--- src/rtl/fir_frame_arbiter.sv ---
// +--------------------------------------------------------------------------+
// | fir_frame_arbiter: frame-granular round-robin share of one 4-tap FIR     |
// | Revision: 1.0                                                            |
// +--------------------------------------------------------------------------+
`default_nettype none

module fir_frame_arbiter #(
  parameter int FRAME_LOG     = 7,
  parameter int DRAIN_TIMEOUT = 64
) (
  input  logic        clk,
  input  logic        rst,
  input  logic        ch0_valid,
  input  logic [15:0] ch0_data,
  output logic        ch0_ready,
  input  logic [63:0] ch0_coeff,
  input  logic        ch1_valid,
  input  logic [15:0] ch1_data,
  output logic        ch1_ready,
  input  logic [63:0] ch1_coeff,
  output logic        fir_load,
  output logic [63:0] fir_coeff,
  output logic        fir_valid_in,
  output logic [15:0] fir_data_in,
  input  logic        fir_valid_out,
  input  logic [15:0] fir_data_out,
  output logic        out_valid,
  output logic [15:0] out_data,
  output logic        out_chan,
  output logic        out_last,
  output logic        busy,
  output logic        err
);

  localparam int CW = FRAME_LOG + 1;
  localparam int TW = $clog2(DRAIN_TIMEOUT + 1);
  localparam logic [CW-1:0] c_frame_len = CW'(1) << FRAME_LOG;
  localparam logic [CW-1:0] c_last_idx  = c_frame_len - CW'(1);
  localparam logic [TW-1:0] c_timeout   = TW'(DRAIN_TIMEOUT);

  typedef enum logic [1:0] {
    S_IDLE   = 2'd0,
    S_LOAD   = 2'd1,
    S_STREAM = 2'd2,
    S_DRAIN  = 2'd3
  } state_t;

  state_t          r_state;
  state_t          w_next;
  logic            r_grant;
  logic            r_last_grant;
  logic [CW-1:0]   r_in_cnt;
  logic [CW-1:0]   r_out_cnt;
  logic [TW-1:0]   r_timer;
  logic            r_err;
  logic            r_fir_load;
  logic [63:0]     r_fir_coeff;
  logic            r_fir_valid_in;
  logic [15:0]     r_fir_data_in;
  logic            r_out_valid;
  logic [15:0]     r_out_data;
  logic            r_out_chan;
  logic            r_out_last;

  logic            w_any;
  logic            w_new_grant;
  logic            w_sel_valid;
  logic [15:0]     w_sel_data;
  logic            w_hs;
  logic            w_res_path;
  logic            w_capture;
  logic            w_last_cap;
  logic            w_drop;
  logic            w_timeout;
  logic            w_frame_end;

  // Contention goes to the channel that did not own the previous frame.
  assign w_any       = ch0_valid | ch1_valid;
  assign w_new_grant = (ch1_valid & ~ch0_valid) | (ch0_valid & ch1_valid & ~r_last_grant);

  assign ch0_ready   = (r_state == S_STREAM) & ~r_grant;
  assign ch1_ready   = (r_state == S_STREAM) &  r_grant;
  assign w_sel_valid = r_grant ? ch1_valid : ch0_valid;
  assign w_sel_data  = r_grant ? ch1_data  : ch0_data;
  assign w_hs        = (r_state == S_STREAM) & w_sel_valid;

  // A result is only accepted while a frame owns the FIR and has room left.
  assign w_res_path  = (r_state == S_STREAM) | (r_state == S_DRAIN);
  assign w_capture   = fir_valid_out & w_res_path & (r_out_cnt != c_frame_len);
  assign w_last_cap  = w_capture & (r_out_cnt == c_last_idx);
  assign w_drop      = fir_valid_out & ~w_capture;
  assign w_timeout   = (r_state == S_DRAIN) & ~fir_valid_out & (r_timer == c_timeout);
  assign w_frame_end = (r_state == S_DRAIN) & (w_last_cap | w_timeout);

  always_ff @(posedge clk) begin
    if (!rst) begin
      r_state <= S_IDLE;
    end else begin
      r_state <= w_next;
    end
  end

  always_comb begin
    w_next = r_state;
    case (r_state)
      S_IDLE:   if (w_any) w_next = S_LOAD;
      S_LOAD:   w_next = S_STREAM;
      S_STREAM: if (w_hs && (r_in_cnt == c_last_idx)) w_next = S_DRAIN;
      S_DRAIN:  if (w_last_cap || w_timeout) w_next = S_IDLE;
      default:  w_next = S_IDLE;
    endcase
  end

  always_ff @(posedge clk) begin
    if (!rst) begin
      r_grant        <= 1'b0;
      r_last_grant   <= 1'b1;
      r_in_cnt       <= '0;
      r_out_cnt      <= '0;
      r_timer        <= '0;
      r_err          <= 1'b0;
      r_fir_load     <= 1'b0;
      r_fir_coeff    <= '0;
      r_fir_valid_in <= 1'b0;
      r_fir_data_in  <= '0;
      r_out_valid    <= 1'b0;
      r_out_data     <= '0;
      r_out_chan     <= 1'b0;
      r_out_last     <= 1'b0;
    end else begin
      r_fir_load     <= 1'b0;
      r_fir_valid_in <= w_hs;
      r_out_valid    <= 1'b0;
      r_out_last     <= 1'b0;

      if ((r_state == S_IDLE) && w_any) begin
        r_grant     <= w_new_grant;
        r_fir_load  <= 1'b1;
        r_fir_coeff <= w_new_grant ? ch1_coeff : ch0_coeff;
      end

      if (w_hs) begin
        r_fir_data_in <= w_sel_data;
        r_in_cnt      <= r_in_cnt + CW'(1);
      end

      if (w_capture) begin
        r_out_valid <= 1'b1;
        r_out_data  <= fir_data_out;
        r_out_chan  <= r_grant;
        r_out_last  <= w_last_cap;
        r_out_cnt   <= r_out_cnt + CW'(1);
      end

      if (r_state == S_DRAIN) begin
        r_timer <= fir_valid_out ? '0 : r_timer + TW'(1);
      end else begin
        r_timer <= '0;
      end

      if (w_drop || w_timeout) begin
        r_err <= 1'b1;
      end

      // Frame completion (normal or aborted) wins over the counter updates above.
      if (w_frame_end) begin
        r_last_grant <= r_grant;
        r_in_cnt     <= '0;
        r_out_cnt    <= '0;
        r_timer      <= '0;
      end
    end
  end

  assign fir_load     = r_fir_load;
  assign fir_coeff    = r_fir_coeff;
  assign fir_valid_in = r_fir_valid_in;
  assign fir_data_in  = r_fir_data_in;
  assign out_valid    = r_out_valid;
  assign out_data     = r_out_data;
  assign out_chan     = r_out_chan;
  assign out_last     = r_out_last;
  assign busy         = (r_state != S_IDLE);
  assign err          = r_err;

endmodule

`default_nettype wire

--- config.mk ---
export PLATFORM = ihp-sg13g2
export DESIGN_NAME = fir_frame_arbiter
export DESIGN_NICKNAME = d
export VERILOG_FILES = /design/src/rtl/fir_frame_arbiter.sv
export SDC_FILE = /design/constraint.sdc
export NUM_CORES = 1
export LEC_CHECK = 0
export BUFFER_PORTS_ARGS = -buffer_cell sg13g2_buf_2
export CAP_MARGIN = 20
export CORE_MARGIN = 22
export CORE_UTILIZATION = 49
export DETAILED_ROUTE_END_ITERATION = 16
export PLACE_DENSITY = 0.83
export SKIP_LAST_GASP = 1
export SLEW_MARGIN = 20
export SYNTH_ARGS = -nofsm -noshare
export SYNTH_HDL_FRONTEND = slang
export SYNTH_SLANG_ARGS = --single-unit
export TNS_END_PERCENT = 100
--- constraint.sdc ---
create_clock -name clk -period 1.42 [get_ports clk]
set_clock_uncertainty 0.1 [all_clocks]
set_input_delay 0.142 -clock clk [delete_from_list [all_inputs] [get_ports clk]]
set_output_delay 0.142 -clock clk [all_outputs]
set_load 0.03 [all_outputs]
== Yosys cells after proc, flatten, opt, wreduce, memory -nomap -nowiden ==
Cells that the tools add are included.

* Bits in registers: 129
* Bits of input ports: 181
* Output and inout port bits: 105
* Word-level logic and storage cells: 71

* Add/subtract/negate cells: 3
* Equal/unequal tests: 10
* Muxes and demuxes: 9
* Bitwise operators: 24
* Reduce and logical (&&, ||, !) cells: 10

{| class="wikitable"
|+ Operator list
! kind !! number
|-
| $mux 64 || 1
|-
| $add 8x1->8 const B || 2
|-
| $eq 8x7->1 const B || 2
|-
| $mux 16 || 1
|-
| $and 1x1->1 || 13
|-
| $ne 8x8->1 const B || 1
|-
| $pmux 2 s4 || 1
|-
| $add 7x1->7 const B || 1
|-
| $eq 7x7->1 const B || 1
|-
| $not 1->1 || 7
|-
| $mux 2 || 3
|-
| $eq 2x2->1 const B || 2
|-
| $ne 2x1->1 const B || 2
|-
| $or 1x1->1 || 4
|-
| $reduce_or 4->1 || 1
|-
| $mux 1 || 3
|-
| $reduce_and 3->1 || 1
|-
| $eq 2x1->1 const B || 1
|-
| $logic_and 1x1->1 || 2
|-
| $logic_not 2->1 || 1
|-
| $logic_or 1x1->1 || 2
|-
| $ne 2x2->1 const B || 1
|-
| $reduce_and 2->1 || 1
|-
| $reduce_bool 2->1 || 1
|-
| $reduce_or 2->1 || 1
|}

== Logic depth before layout (Yosys ltp) ==
Gate-level depths: netlist of the first run.

* Depth in word-level cells: 8
* Depth in mapped cells: 8
* Mapped depth without buffers: 5

== Worst setup path after synthesis of the first run ==
OpenSTA, ideal clock, no wires.

* Kind: reg-to-reg
* Start: register r_state[1]
* End: register r_fir_coeff[0] (netlist: fir_coeff[0])
* Setup time: 0.130 ns
* Arrival time: 0.887 ns
* Data required time: 1.190 ns
* Slack: 0.303 ns
* Cell stages (with the launch flop): 9
* Path buffers: 3
* Path through: dfrbpq_1 > buf_8 > nor2_2 > inv_1 > nor2_2 > buf_8 > buf_4 > nor2_1 > nor3_1

* Longest elaborated chain between the ends: 2

{| class="wikitable"
|+ RTL lines
! item !! line !! RTL
|-
| start, declared || 48 || <nowiki>state_t r_state;</nowiki>
|-
| start signal, assigned || 99 || <nowiki>r_state <= w_next;</nowiki>
|-
| $logic_not 2->1 || 136 || <nowiki>if ((r_state == S_IDLE) && w_any) begin</nowiki>
|-
| $logic_and 1x1->1 || 136 ||
|-
| end signal, assigned || 139 || <nowiki>r_fir_coeff <= w_new_grant ? ch1_coeff : ch0_coeff;</nowiki>
|-
| end, declared || 57 || <nowiki>logic [63:0] r_fir_coeff;</nowiki>
|}

Every way passes these cells.
A chain may end at the register's enable or synchronous reset.

== Final worst setup path of the first run ==
* Start: register r_grant
* End: register r_fir_data_in[4] (netlist: fir_data_in[4])

* Longest elaborated chain between the ends: 2

{| class="wikitable"
|+ RTL lines
! item !! line !! RTL
|-
| start, declared || 50 || <nowiki>logic r_grant;</nowiki>
|-
| start signal, assigned || 137 || <nowiki>r_grant <= w_new_grant;</nowiki>
|-
| $mux 1 || 83 || <nowiki>assign w_sel_valid = r_grant ? ch1_valid : ch0_valid;</nowiki>
|-
| $and 1x1->1 || 85 || <nowiki>assign w_hs = (r_state == S_STREAM) & w_sel_valid;</nowiki>
|-
| end signal, assigned || 143 || <nowiki>r_fir_data_in <= w_sel_data;</nowiki>
|-
| end, declared || 59 || <nowiki>logic [15:0] r_fir_data_in;</nowiki>
|}

Several ways; a longest one is shown, not always the timed one.

==> results of run 1 <==
-- per-stage QoR --
stage / utilization, % / std cells / hold slack [ns] / power, mW
6_report: 78.8 / 1506 / 0.0110 / 12.2
2_1_floorplan: - / 969 / 0.151 / 6.46
4_1_cts: 78.6 / 1504 / 0.000376 / 12.1
3_3_place_gp: 63.4 / 1297 / 0.181 / 7.09
3_5_place_dp: 63.5 / 1301 / 0.185 / 7.13
5_1_grt: 78.8 / 1506 / 0.000928 / 12.6
-- worst min path at each step --
stage | from | endpoint | slack, ns | cells after the start
floorplan | fir_data_out[0] | out_data[0] | 0.15 | 2
global placement | fir_data_in[11] | fir_data_in[11] | 0.18 | 2
detailed placement | fir_data_in[1] | fir_data_in[1] | 0.19 | 2
CTS | ch1_coeff[58] | fir_coeff[58] | 0.0004 | 4
global route | ch1_coeff[15] | fir_coeff[15] | 0.0009 | 4
finish | ch1_coeff[21] | fir_coeff[21] | 0.01 | 4
-- layer usage --
metal | wire length, um | vias to the layer above | part of all wire (%)
Metal5 | 24 | - | 0.053
Metal4 | 4990 | 7 | 11
Metal3 | 16900 | 576 | 38
Metal2 | 23000 | 4129 | 51
Metal1 | - | 4159 | -
-- synth_stat cells --
cell	count
or4_1	2
buf_16	1
xnor2_1	5
a21o_1	1
nand4_1	11
nor2b_1	4
tiehi	1
a21oi_1	104
and2_1	6
buf_1	42
nor2_1	95
nand3_1	27
buf_4	11
nor4_2	1
buf_8	8
inv_1	71
nor3_1	148
dfrbpq_1	129
mux2_1	17
o21ai_1	19
and3_1	67
nand3b_1	4
and4_1	3
nand2b_1	3
nand2_1	13
buf_2	21
nor2_2	12
xor2_1	13
nor4_1	2
-- sequential cells by signal, summed over array words and instances, names as in the netlist, 2 cells and up --
name         count
r_timer          7
fir_data_in     16
r_out_cnt        8
fir_coeff       64
r_in_cnt         8
out_data        16
r_state          2
-- report_power, final --
part	internal [mW]	total [mW]	switching [mW]
Sequential	5.33	5.46	0.126
Clock	3.34	4.71	1.37
Combinational	0.891	2.03	1.13
Total	9.56	12.2	2.63
-- worst max-delay path: stages (launching register included) --
cell and delay [ns]:
dfrbpq_1 0.19, buf_4 0.13, buf_1 0.12, mux2_1 0.17
dlygate4sd3_1 0.39, nor2_1 0.06, nor3_1 0.04
-- final cells by class --
cell class | instances | area [um2]
clock inverter | 1 | 5.44
clock buffer | 49 | 1500
fill | 924 | 5600
tie | 129 | 936
sequential | 129 | 6320
inverter | 71 | 386
timing repair buffer | 570 | 6230
multi-input combinational | 557 | 5470
-- repair_timing --
item	4_1_cts	5_1_grt
hold buffers	152	0
pin swaps	0	1
endpoints found under the setup margin	2	26
setup buffers	1	2
endpoints found under the hold margin	107	0
resized for setup	2	9
-- kinds of logic (layout without fill, tap and decap cells) --
family,after synthesis,in the layout,share of synthesized area [%]
and+or+nand+nor,398,398,28.8
buffers and inverters,154,691,9.77
DFF,129,129,48.4
AOI/OAI and AO/OA,124,124,8.64
xor gates and xnor gates,18,18,2.00
muxes,17,17,2.36
other,1,129,0.0556
==> results by group, run 1 <==
Drt
  • Vias: 8871
  • Vias per inst: 5.89
  • DR pass1 iterations: 5
  • Residual DRC: 0
  • Post-DRT Antenna Nets: 0
  • Routed WL: 44900 um
  • Wire per inst: around 30 um
  • Drt initial violations: 951

Pwr
  • Leakage: 568 nW
  • Peak VDD IR: 17.8 mV
  • Pwr Density: a little under 600 nW/um2

CTS
  • Total CTS buffers: a little under 50
  • Clock root buffer: buf_8
  • Clock transition at the registers of the reported paths: 0.02 ns
  • CTS tree: done
  • CTS max path bufs: 3
  • H-tree depth: 5
  • Worst-Skew Late Latency: 0.37 ns
  • Clock sinks: 129

Worst setup path
  • Worst EP arrival: 1.47 ns
  • R2r endpoint: fir_data_in[4]
  • Startpoint types: register
  • CP Class: register to register
  • Crit path capture type: register
  • Worst reg2reg startpoint: r_grant
  • R2R depth: 6
  • Required time of the critical path: ~1.6 ns
  • Critical path origin: r_grant
  • Critical path capture point: fir_data_in[4]
  • Crit Path Max Fanout: 8
  • Setup slack, reg-to-reg: 0.09 ns

STA
  • Hold Fails Final Rpt: 0
  • Least-Margin Pin Slew: 0.357 ns
  • Final critical-path setup slack: 0.0946 ns
  • Min cycle time layout: around 1.3 ns
  • Max-slew violations: 0
  • Setup total negative slack: 0 ns
  • Max-fanout violation count: 1
  • F_max: 755 MHz
  • Worst slew margin: a little under nine tenths
  • Setup Viol. Count Final: 0
  • RSZ-0062 raised after global routing: false
  • Tcrit/Tclk final: between 90 and 100%

Yosys
  • Synthesized area: about 13000 um2
  • Warnings from Yosys: 1
  • Synth top area cells: dfrbpq_1 48%, nor3_1 10%, a21oi_1 7.2%
  • Post-synth top area cell: dfrbpq_1
  • Seq cells post-synth: 129
  • Synth Instances: 841
  • Synth cell types: 29
  • Post-synthesis sequential area ratio: roughly 48%
  • Synth Area per Inst: between 15 and 20 um2
  • Share of the synthesized area in the top cell type: 48.4%

Floorplanning
  • Die area: 43000 um2
  • Core area: 26400 um2
  • Rows: 43
  • DIE HEIGHT: between 200 and 250 um
  • Die X: 207 um
  • Tap Cells: 0
  • Initial core utilization: 49.4%
  • Boundary Pins: 286

Finish
  • Nets: 1688
  • Most frequent cells in the layout: 309 x buf_2, 152 x dlygate4sd3_1, 147 x nor3_1, 129 x tiehi, 128 x dfrbpq_1
  • Final instance area: 20900 um2
  • Layout area overhead: 59.7%
  • Layout cell share with drive strength beyond 1: 25.7%
  • N_diodes: 0
  • Commonest non-fill, non-tap cell in the layout: buf_2

Status
  • Outcome: finished, violations left
  • Failing checks: max-fanout violations

GRT
  • Metal3 Resource Use GR: 17.6%
  • Metal4 Track Usage GR: 3.04%
  • Global-route wire length before repair: 65800 um
  • Vias in the first global route: around 8700
  • Total global-route track usage: between 10% and 20%
  • GRT overflow: 0
  • Antenna violations before repair: 0
  • Grt peak-use layer: Metal2
  • Largest net degree at the start of global routing: 17
  • GRT Metal2 Usage: 37.5%

Hold path
  • Min-Delay Path Class: primary input to register

Placed design
  • Dpl ws: 0.118 ns
  • Buffers on Ports: 285
  • Placed cell areas: 16800 um2
  • RD Place Congestion: ~0.6
  • Final HPWL DP: 28000 um

Job
  • # Max-Cap Violations: 0
(Power assumes the default switching activity.)
==> run 2, diff against run 1 <==
==> constraint.sdc (replaced) <==
create_clock -name clk -period 1.42 [get_ports clk]
set_clock_uncertainty 0.1 [all_clocks]
set_input_delay 0.071 -clock clk [delete_from_list [all_inputs] [get_ports clk]]
set_output_delay 0.071 -clock clk [all_outputs]
set_load 0.03 [all_outputs]
==> results by group, run 2 (same netlist as run 1, synthesis figures left out) <==
Pwr
  • Total power: 12.3 mW (+1.1%)
  • Peak VDD IR: 11.3 mV (-37%)
  • Pwr Density: 582 nW/um2 (-0.45%)
  • Leakage: 554 nW (-2.6%)

Finish
  • Fin util: 80.1% (+1.2 points)
  • Most frequent cells in the layout: 303 x buf_2, 178 x dlygate4sd3_1, 148 x nor3_1, 129 x tiehi, 128 x dfrbpq_1
  • Commonest non-fill, non-tap cell in the layout: buf_2
  • FF/Latch Area: 6320 um2 (unchanged)
  • Final Non-Filler Cells: 1528 (+1.5%)
  • Max reg flops: 64 (unchanged)
  • Fillcell total: 912 (-1.3%)
  • Layout cell share with drive strength beyond 1: 24.7% (-1.0 points)
  • Nets: 1710 (+1.3%)
  • Area of the multi-input gates: 5460 um2 (-0.23%)
  • Layout area overhead: 62.2%
  • N_diodes: 0 (unchanged)

Hold path
  • Min-Delay Path Class: primary input to register
  • Hold path cells: 5 (+1)
  • Hold Crit Endpoint: r_grant
  • Hold path start: ch0_valid

CTS
  • H-tree depth: 5 (unchanged)
  • Clock root buffer: buf_8
  • Worst-Skew Late Latency: 0.37 ns (about the same)
  • Clock sinks: 129 (unchanged)
  • CTS tree: done
  • Total CTS buffers: 49 (unchanged)
  • CTS max path bufs: 3 (unchanged)
  • Clock transition at the registers of the reported paths: 0.02 ns (about the same)

Worst setup path
  • R2r endpoint: fir_data_in[6]
  • R2R depth: 5 (-1)
  • Crit-path cells: buf_2, mux2_1, dlygate4sd3_1, nor2_1, nor3_1
  • Worst EP arrival: 1.51 ns (+0.04 ns)
  • Startpoint types: register
  • Worst reg2reg startpoint: r_grant
  • Crit path capture type: register
  • CP Class: register to register
  • Required time of the critical path: 1.55 ns (about the same)
  • Crit Path Max Fanout: 8 (unchanged)
  • Slowest CP cell: dlygate4sd3_1
  • Setup slack, reg-to-reg: 0.04 ns (-0.05 ns)
  • Largest stage delay, worst path: 0.40 ns (about the same)

Job
  • # Max-Cap Violations: 0 (unchanged)

Floorplanning
  • Core area: 26400 um2 (unchanged)
  • Tap Cells: 0 (unchanged)
  • Die area: 43000 um2 (unchanged)
  • Die X: 207 um (unchanged)
  • Boundary Pins: 286 (unchanged)
  • Rows: 43 (unchanged)
  • Initial core utilization: 49.4% (unchanged)
  • DIE HEIGHT: 207 um (unchanged)

GRT
  • Vias in the first global route: 9086 (+4.4%)
  • GRT overflow: 0 (unchanged)
  • Total global-route track usage: 15.0% (+1.1 points)
  • Largest net degree at the start of global routing: 17 (unchanged)
  • Antenna violations before repair: 0 (unchanged)
  • Global-route wire length before repair: 70400 um (+7.0%)

STA
  • Worst slew margin: 86.8% (+1.0 points)
  • Tcrit/Tclk final: 96.9% (+3.5 points)
  • Setup Viol. Count Final: 0 (unchanged)
  • Min cycle time layout: 1.38 ns (+0.0502 ns)
  • Max-fanout violation count: 1 (unchanged)
  • Hold Fails Final Rpt: 0 (unchanged)
  • WHS: 0.00958 ns (-0.00140 ns)
  • F_max: 727 MHz (-3.7%)
  • Final critical-path setup slack: 0.0444 ns (-0.0502 ns)
  • RSZ-0062 raised after global routing: true
  • Least-Margin Pin Slew: 0.332 ns (-0.0250 ns)
  • Max-slew violations: 0 (unchanged)

Placed design
  • Placed cell count: 1297 (-0.31%)
  • Final HPWL DP: 27600 um (-1.4%)
  • RD Place Congestion: 0.606 (-0.25%)
  • Buffers on Ports: 285 (unchanged)
  • Dpl ws: 0.100 ns (-0.0179 ns)

Drt
  • Wire per inst: 31.8 um (+6.8%)
  • Post-DRT Antenna Nets: 0 (unchanged)
  • Residual DRC: 0 (unchanged)
  • Vias per inst: 6.04 (+2.5%)
  • Vias: 9225 (+4.0%)
  • Metal4 WL: 7930 um (+59%)
  • DR pass1 iterations: 5 (unchanged)
  • Routed WL: 48600 um (+8.4%)
  • Detail Route Metal3 WL: 17400 um (+3.1%)
  • Drt initial violations: 893 (-6.1%)
  • Metal2 wire length: 23200 um (+1.1%)

Status
  • Outcome: finished, violations left
  • Failing checks: max-fanout violations
==> run 2: changes by cell type in the layout (fill, tap and decap cells not counted), sizes merged <==
| cell | change |
|---|---|
| dlygate4sd3 | +26 |
| buf | -4 |
==> run 2: layout make-up <==
type,instances,share of cell area (%)
Clock inverter,1,0.0257
Tie cell,129,4.42
Sequential cell,129,29.9
Inverter,71,1.83
Timing Repair Buffer,592,31.0
Clock buffer,49,7.10
Multi-Input combinational cell,557,25.8
==> run 2: where the power goes <==
part / internal [mW] / total (mW) / switching, mW
registers: 5.33 / 5.47 / 0.138
logic: 0.942 / 2.13 / 1.18
clock network: 3.34 / 4.73 / 1.40
==> run 2: what timing repair did <==
action / in CTS / in global routing
setup buffers: 0 / 3
hold buffers: 178 / 0
resized for setup: 1 / 5
endpoints found under the setup margin: 2 / 43
pin swaps: 0 / 1
hold endpoints to repair: 110 / 0
==> run 2: critical path, delay by kind of cell (launching register included) <==
kind                   cells  cell delay [ns]
buffers and inverters      2             0.57
DFF                        1             0.21
muxes                      1             0.18
and+or+nand+nor            2             0.18
==> run 2: through the flow <==
step           instance area, um2  setup TNS [ns]
2_1_floorplan               14000               0
3_3_place_gp                16700               0
3_5_place_dp                16700               0
4_1_cts                     21100               0
5_1_grt                     21200         -0.0847
6_report                    21200               0
==> run 2: routing by layer <==
metal	vias up	global-route usage, %	share of wire (%)
Metal3	785	18.4	36
Metal4	6	6.39	16
Metal2	4230	38.3	48
Metal5	-	0	0.13
Metal1	4204	-	-
==> run 2: worst max path at each step <==
stage / from / to / slack (ns) / cells after the start
after floorplan: r_state[1] / fir_coeff[0] / 0.30 / 8
after global placement: r_state[1] / fir_coeff[47] / 0.15 / 6
after detailed placement: r_state[1] / fir_coeff[54] / 0.10 / 7
after CTS: r_state[1] / fir_coeff[54] / 0.01 / 7
after global routing: r_grant / fir_data_in[10] / -0.03 / 5
final: r_grant / fir_data_in[6] / 0.04 / 5
==> run 3, diff against run 2 <==
--- a/config.mk
+++ b/config.mk
@@ -10,7 +10,7 @@
 export CORE_MARGIN = 22
 export CORE_UTILIZATION = 49
 export DETAILED_ROUTE_END_ITERATION = 16
-export PLACE_DENSITY = 0.83
+export PLACE_DENSITY = 0.85
 export SKIP_LAST_GASP = 1
 export SLEW_MARGIN = 20
 export SYNTH_ARGS = -nofsm -noshare
==> results by group, run 3 (same netlist as run 1, synthesis figures left out) <==
Worst setup path
  • Crit path capture type: register
  • Crit-path cells: nor2b_2, buf_1, nand2_1, buf_2, nor2_1, nor3_1
  • Largest stage delay, worst path: 0.25 ns (-0.15 ns)
  • Slowest CP cell: nand2_1
  • CP Buf/Inv Count: 2 (unchanged)
  • Worst EP arrival: 1.51 ns (about the same)
  • Setup slack, reg-to-reg: 0.04 ns (about the same)
  • Required time of the critical path: 1.55 ns (about the same)
  • Startpoint types: register
  • Family with the most delay on the worst path: simple AND/OR/NAND/NOR gates
  • Crit Path Max Fanout: 8 (unchanged)
  • CP Class: register to register

CTS
  • Clock root buffer: buf_8
  • H-tree depth: 5 (unchanged)
  • Clock transition at the registers of the reported paths: 0.02 ns (about the same)
  • CTS tree: done
  • CTS max path bufs: 3 (unchanged)
  • Clock sinks: 129 (unchanged)
  • Total CTS buffers: 49 (unchanged)
  • Worst-Skew Late Latency: 0.36 ns (about the same)

Floorplanning
  • Tap Cells: 0 (unchanged)
  • Die area: 43000 um2 (unchanged)
  • Core area: 26400 um2 (unchanged)
  • Initial core utilization: 49.4% (unchanged)
  • Rows: 43 (unchanged)
  • Die X: 207 um (unchanged)
  • Boundary Pins: 286 (unchanged)
  • DIE HEIGHT: 207 um (unchanged)

GRT
  • GRT overflow: 0 (unchanged)
  • Antenna violations before repair: 0 (unchanged)
  • Vias in the first global route: 9012 (-0.81%)
  • Global-route wire length before repair: 67800 um (-3.8%)
  • Largest net degree at the start of global routing: 17 (unchanged)
  • Total global-route track usage: 14.3% (-0.67 points)

Placed design
  • Placed cell areas: 16700 um2 (about the same)
  • Dpl ws: 0.101 ns (+0.000105 ns)
  • Final HPWL DP: 27700 um (+0.44%)
  • Buffers on Ports: 285 (unchanged)
  • RD Place Congestion: 0.592 (-2.3%)

Finish
  • Layout cell share with drive strength beyond 1: 25.0% (+0.28 points)
  • Max reg flops: 64 (unchanged)
  • Commonest non-fill, non-tap cell in the layout: buf_2
  • Final instance area: 21200 um2 (+0.23%)
  • Most frequent cells in the layout: 301 x buf_2, 179 x dlygate4sd3_1, 148 x nor3_1, 129 x tiehi, 127 x dfrbpq_1
  • Layout area overhead: 62.5%
  • Fillcell total: 897 (-1.6%)
  • Nets: 1705 (-0.29%)
  • N_diodes: 0 (unchanged)

STA
  • Setup total negative slack: 0 ns (unchanged)
  • Max-slew violations: 0 (unchanged)
  • Setup Viol. Count Final: 0 (unchanged)
  • F_max: 724 MHz (-0.45%)
  • Final critical-path setup slack: 0.0382 ns (-0.00628 ns)
  • Hold Fails Final Rpt: 0 (unchanged)
  • RSZ-0062 raised after global routing: true
  • Tcrit/Tclk final: 97.3% (+0.44 points)
  • Max-fanout violation count: 1 (unchanged)
  • Worst slew margin: 87.5% (+0.70 points)
  • Least-Margin Pin Slew: 0.314 ns (-0.0176 ns)
  • Min cycle time layout: 1.38 ns (+0.00628 ns)

Pwr
  • Clk network pwr share: 38.4% (about the same)
  • Combinational Power Share: 17.2% (about the same)
  • Internal power: 9.61 mW (about the same)
  • Total power: 12.3 mW (-0.26%)
  • Pwr Density: 579 nW/um2 (-0.49%)
  • Peak VDD IR: 4.58 mV (-60%)
  • Leakage: 557 nW (+0.65%)
  • Switching part of the total: 21.8% (-0.26 points)
  • Seq pwr share: 44.4% (about the same)
  • P_sw: 2.68 mW (-1.4%)

Drt
  • Vias per inst: 5.98 (-0.94%)
  • DR pass1 iterations: 5 (unchanged)
  • Post-DRT Antenna Nets: 0 (unchanged)
  • Vias: 9108 (-1.3%)
  • Drt initial violations: 832 (-6.8%)
  • Routed WL: 46900 um (-3.5%)
  • Residual DRC: 0 (unchanged)
  • Wire per inst: 30.8 um (-3.2%)

Status
  • Outcome: finished, violations left
  • Failing checks: max-fanout violations

Job
  • # Max-Cap Violations: 0 (unchanged)

Hold path
  • Min-Delay Path Class: primary input to register
-- run 3: final timing paths --
kind                     end  cells past startpoint           start
min reg2reg   fir_data_in[7]                      2  fir_data_in[7]
max          fir_data_in[11]                      6      r_state[1]
min            fir_coeff[11]                      5       ch0_valid
max reg2reg  fir_data_in[11]                      6      r_state[1]
-- run 3: through the flow --
step           utilization (%)  hold WS, ns  instances
6_report                  80.2       0.0588       1523
5_1_grt                   80.2       0.0813       1523
4_1_cts                   80.0       0.0687       1520
3_5_place_dp              63.2        0.154       1291
3_3_place_gp              63.2        0.148       1291
2_1_floorplan                -       0.0803        969
-- run 3: metal layers --
metal | routed length [um] | track usage [%] | vias to the layer above
Metal5 | 20 | 0 | -
Metal4 | 7360 | 5.46 | 4
Metal3 | 17400 | 18.3 | 689
Metal2 | 22100 | 36.3 | 4217
Metal1 | - | - | 4198
-- run 3: timing repair --
action | 4_1_cts | 5_1_grt
pin swaps | 0 | 1
setup buffers | 1 | 3
hold buffers | 179 | 0
endpoints found under the hold margin | 112 | 0
endpoints found under the setup margin | 2 | 23
gates resized for setup | 3 | 6
-- run 3: worst min-delay path, delay by kind of cell --
| family | cells | cell delay [ns] |
|---|---|---|
| buf+inv | 1 | 0.08 |
| compound gates | 1 | 0.08 |
| simple gates | 3 | 0.25 |
-- run 3: power by group through the flow --
stage / Clock (mW) / Sequential, mW / Combinational, mW
6_report: 4.72 / 5.46 / 2.11
5_1_grt: 4.93 / 5.48 / 2.25
4_1_cts: 4.71 / 5.45 / 1.97
3_5_place_dp: 0 / 5.48 / 1.66
3_3_place_gp: 0 / 5.47 / 1.63
2_1_floorplan: 0 / 5.73 / 0.728
-- run 3: cell type report --
cell class | count | area, um2 | area share (%)
timing repair buffer | 587 | 6610 | 31.1
clock inverter | 1 | 5.44 | 0.0256
sequential | 129 | 6320 | 29.8
multi-input combinational | 557 | 5460 | 25.7
inverter | 71 | 386 | 1.82
clock buffer | 49 | 1500 | 7.09
tie | 129 | 936 | 4.41
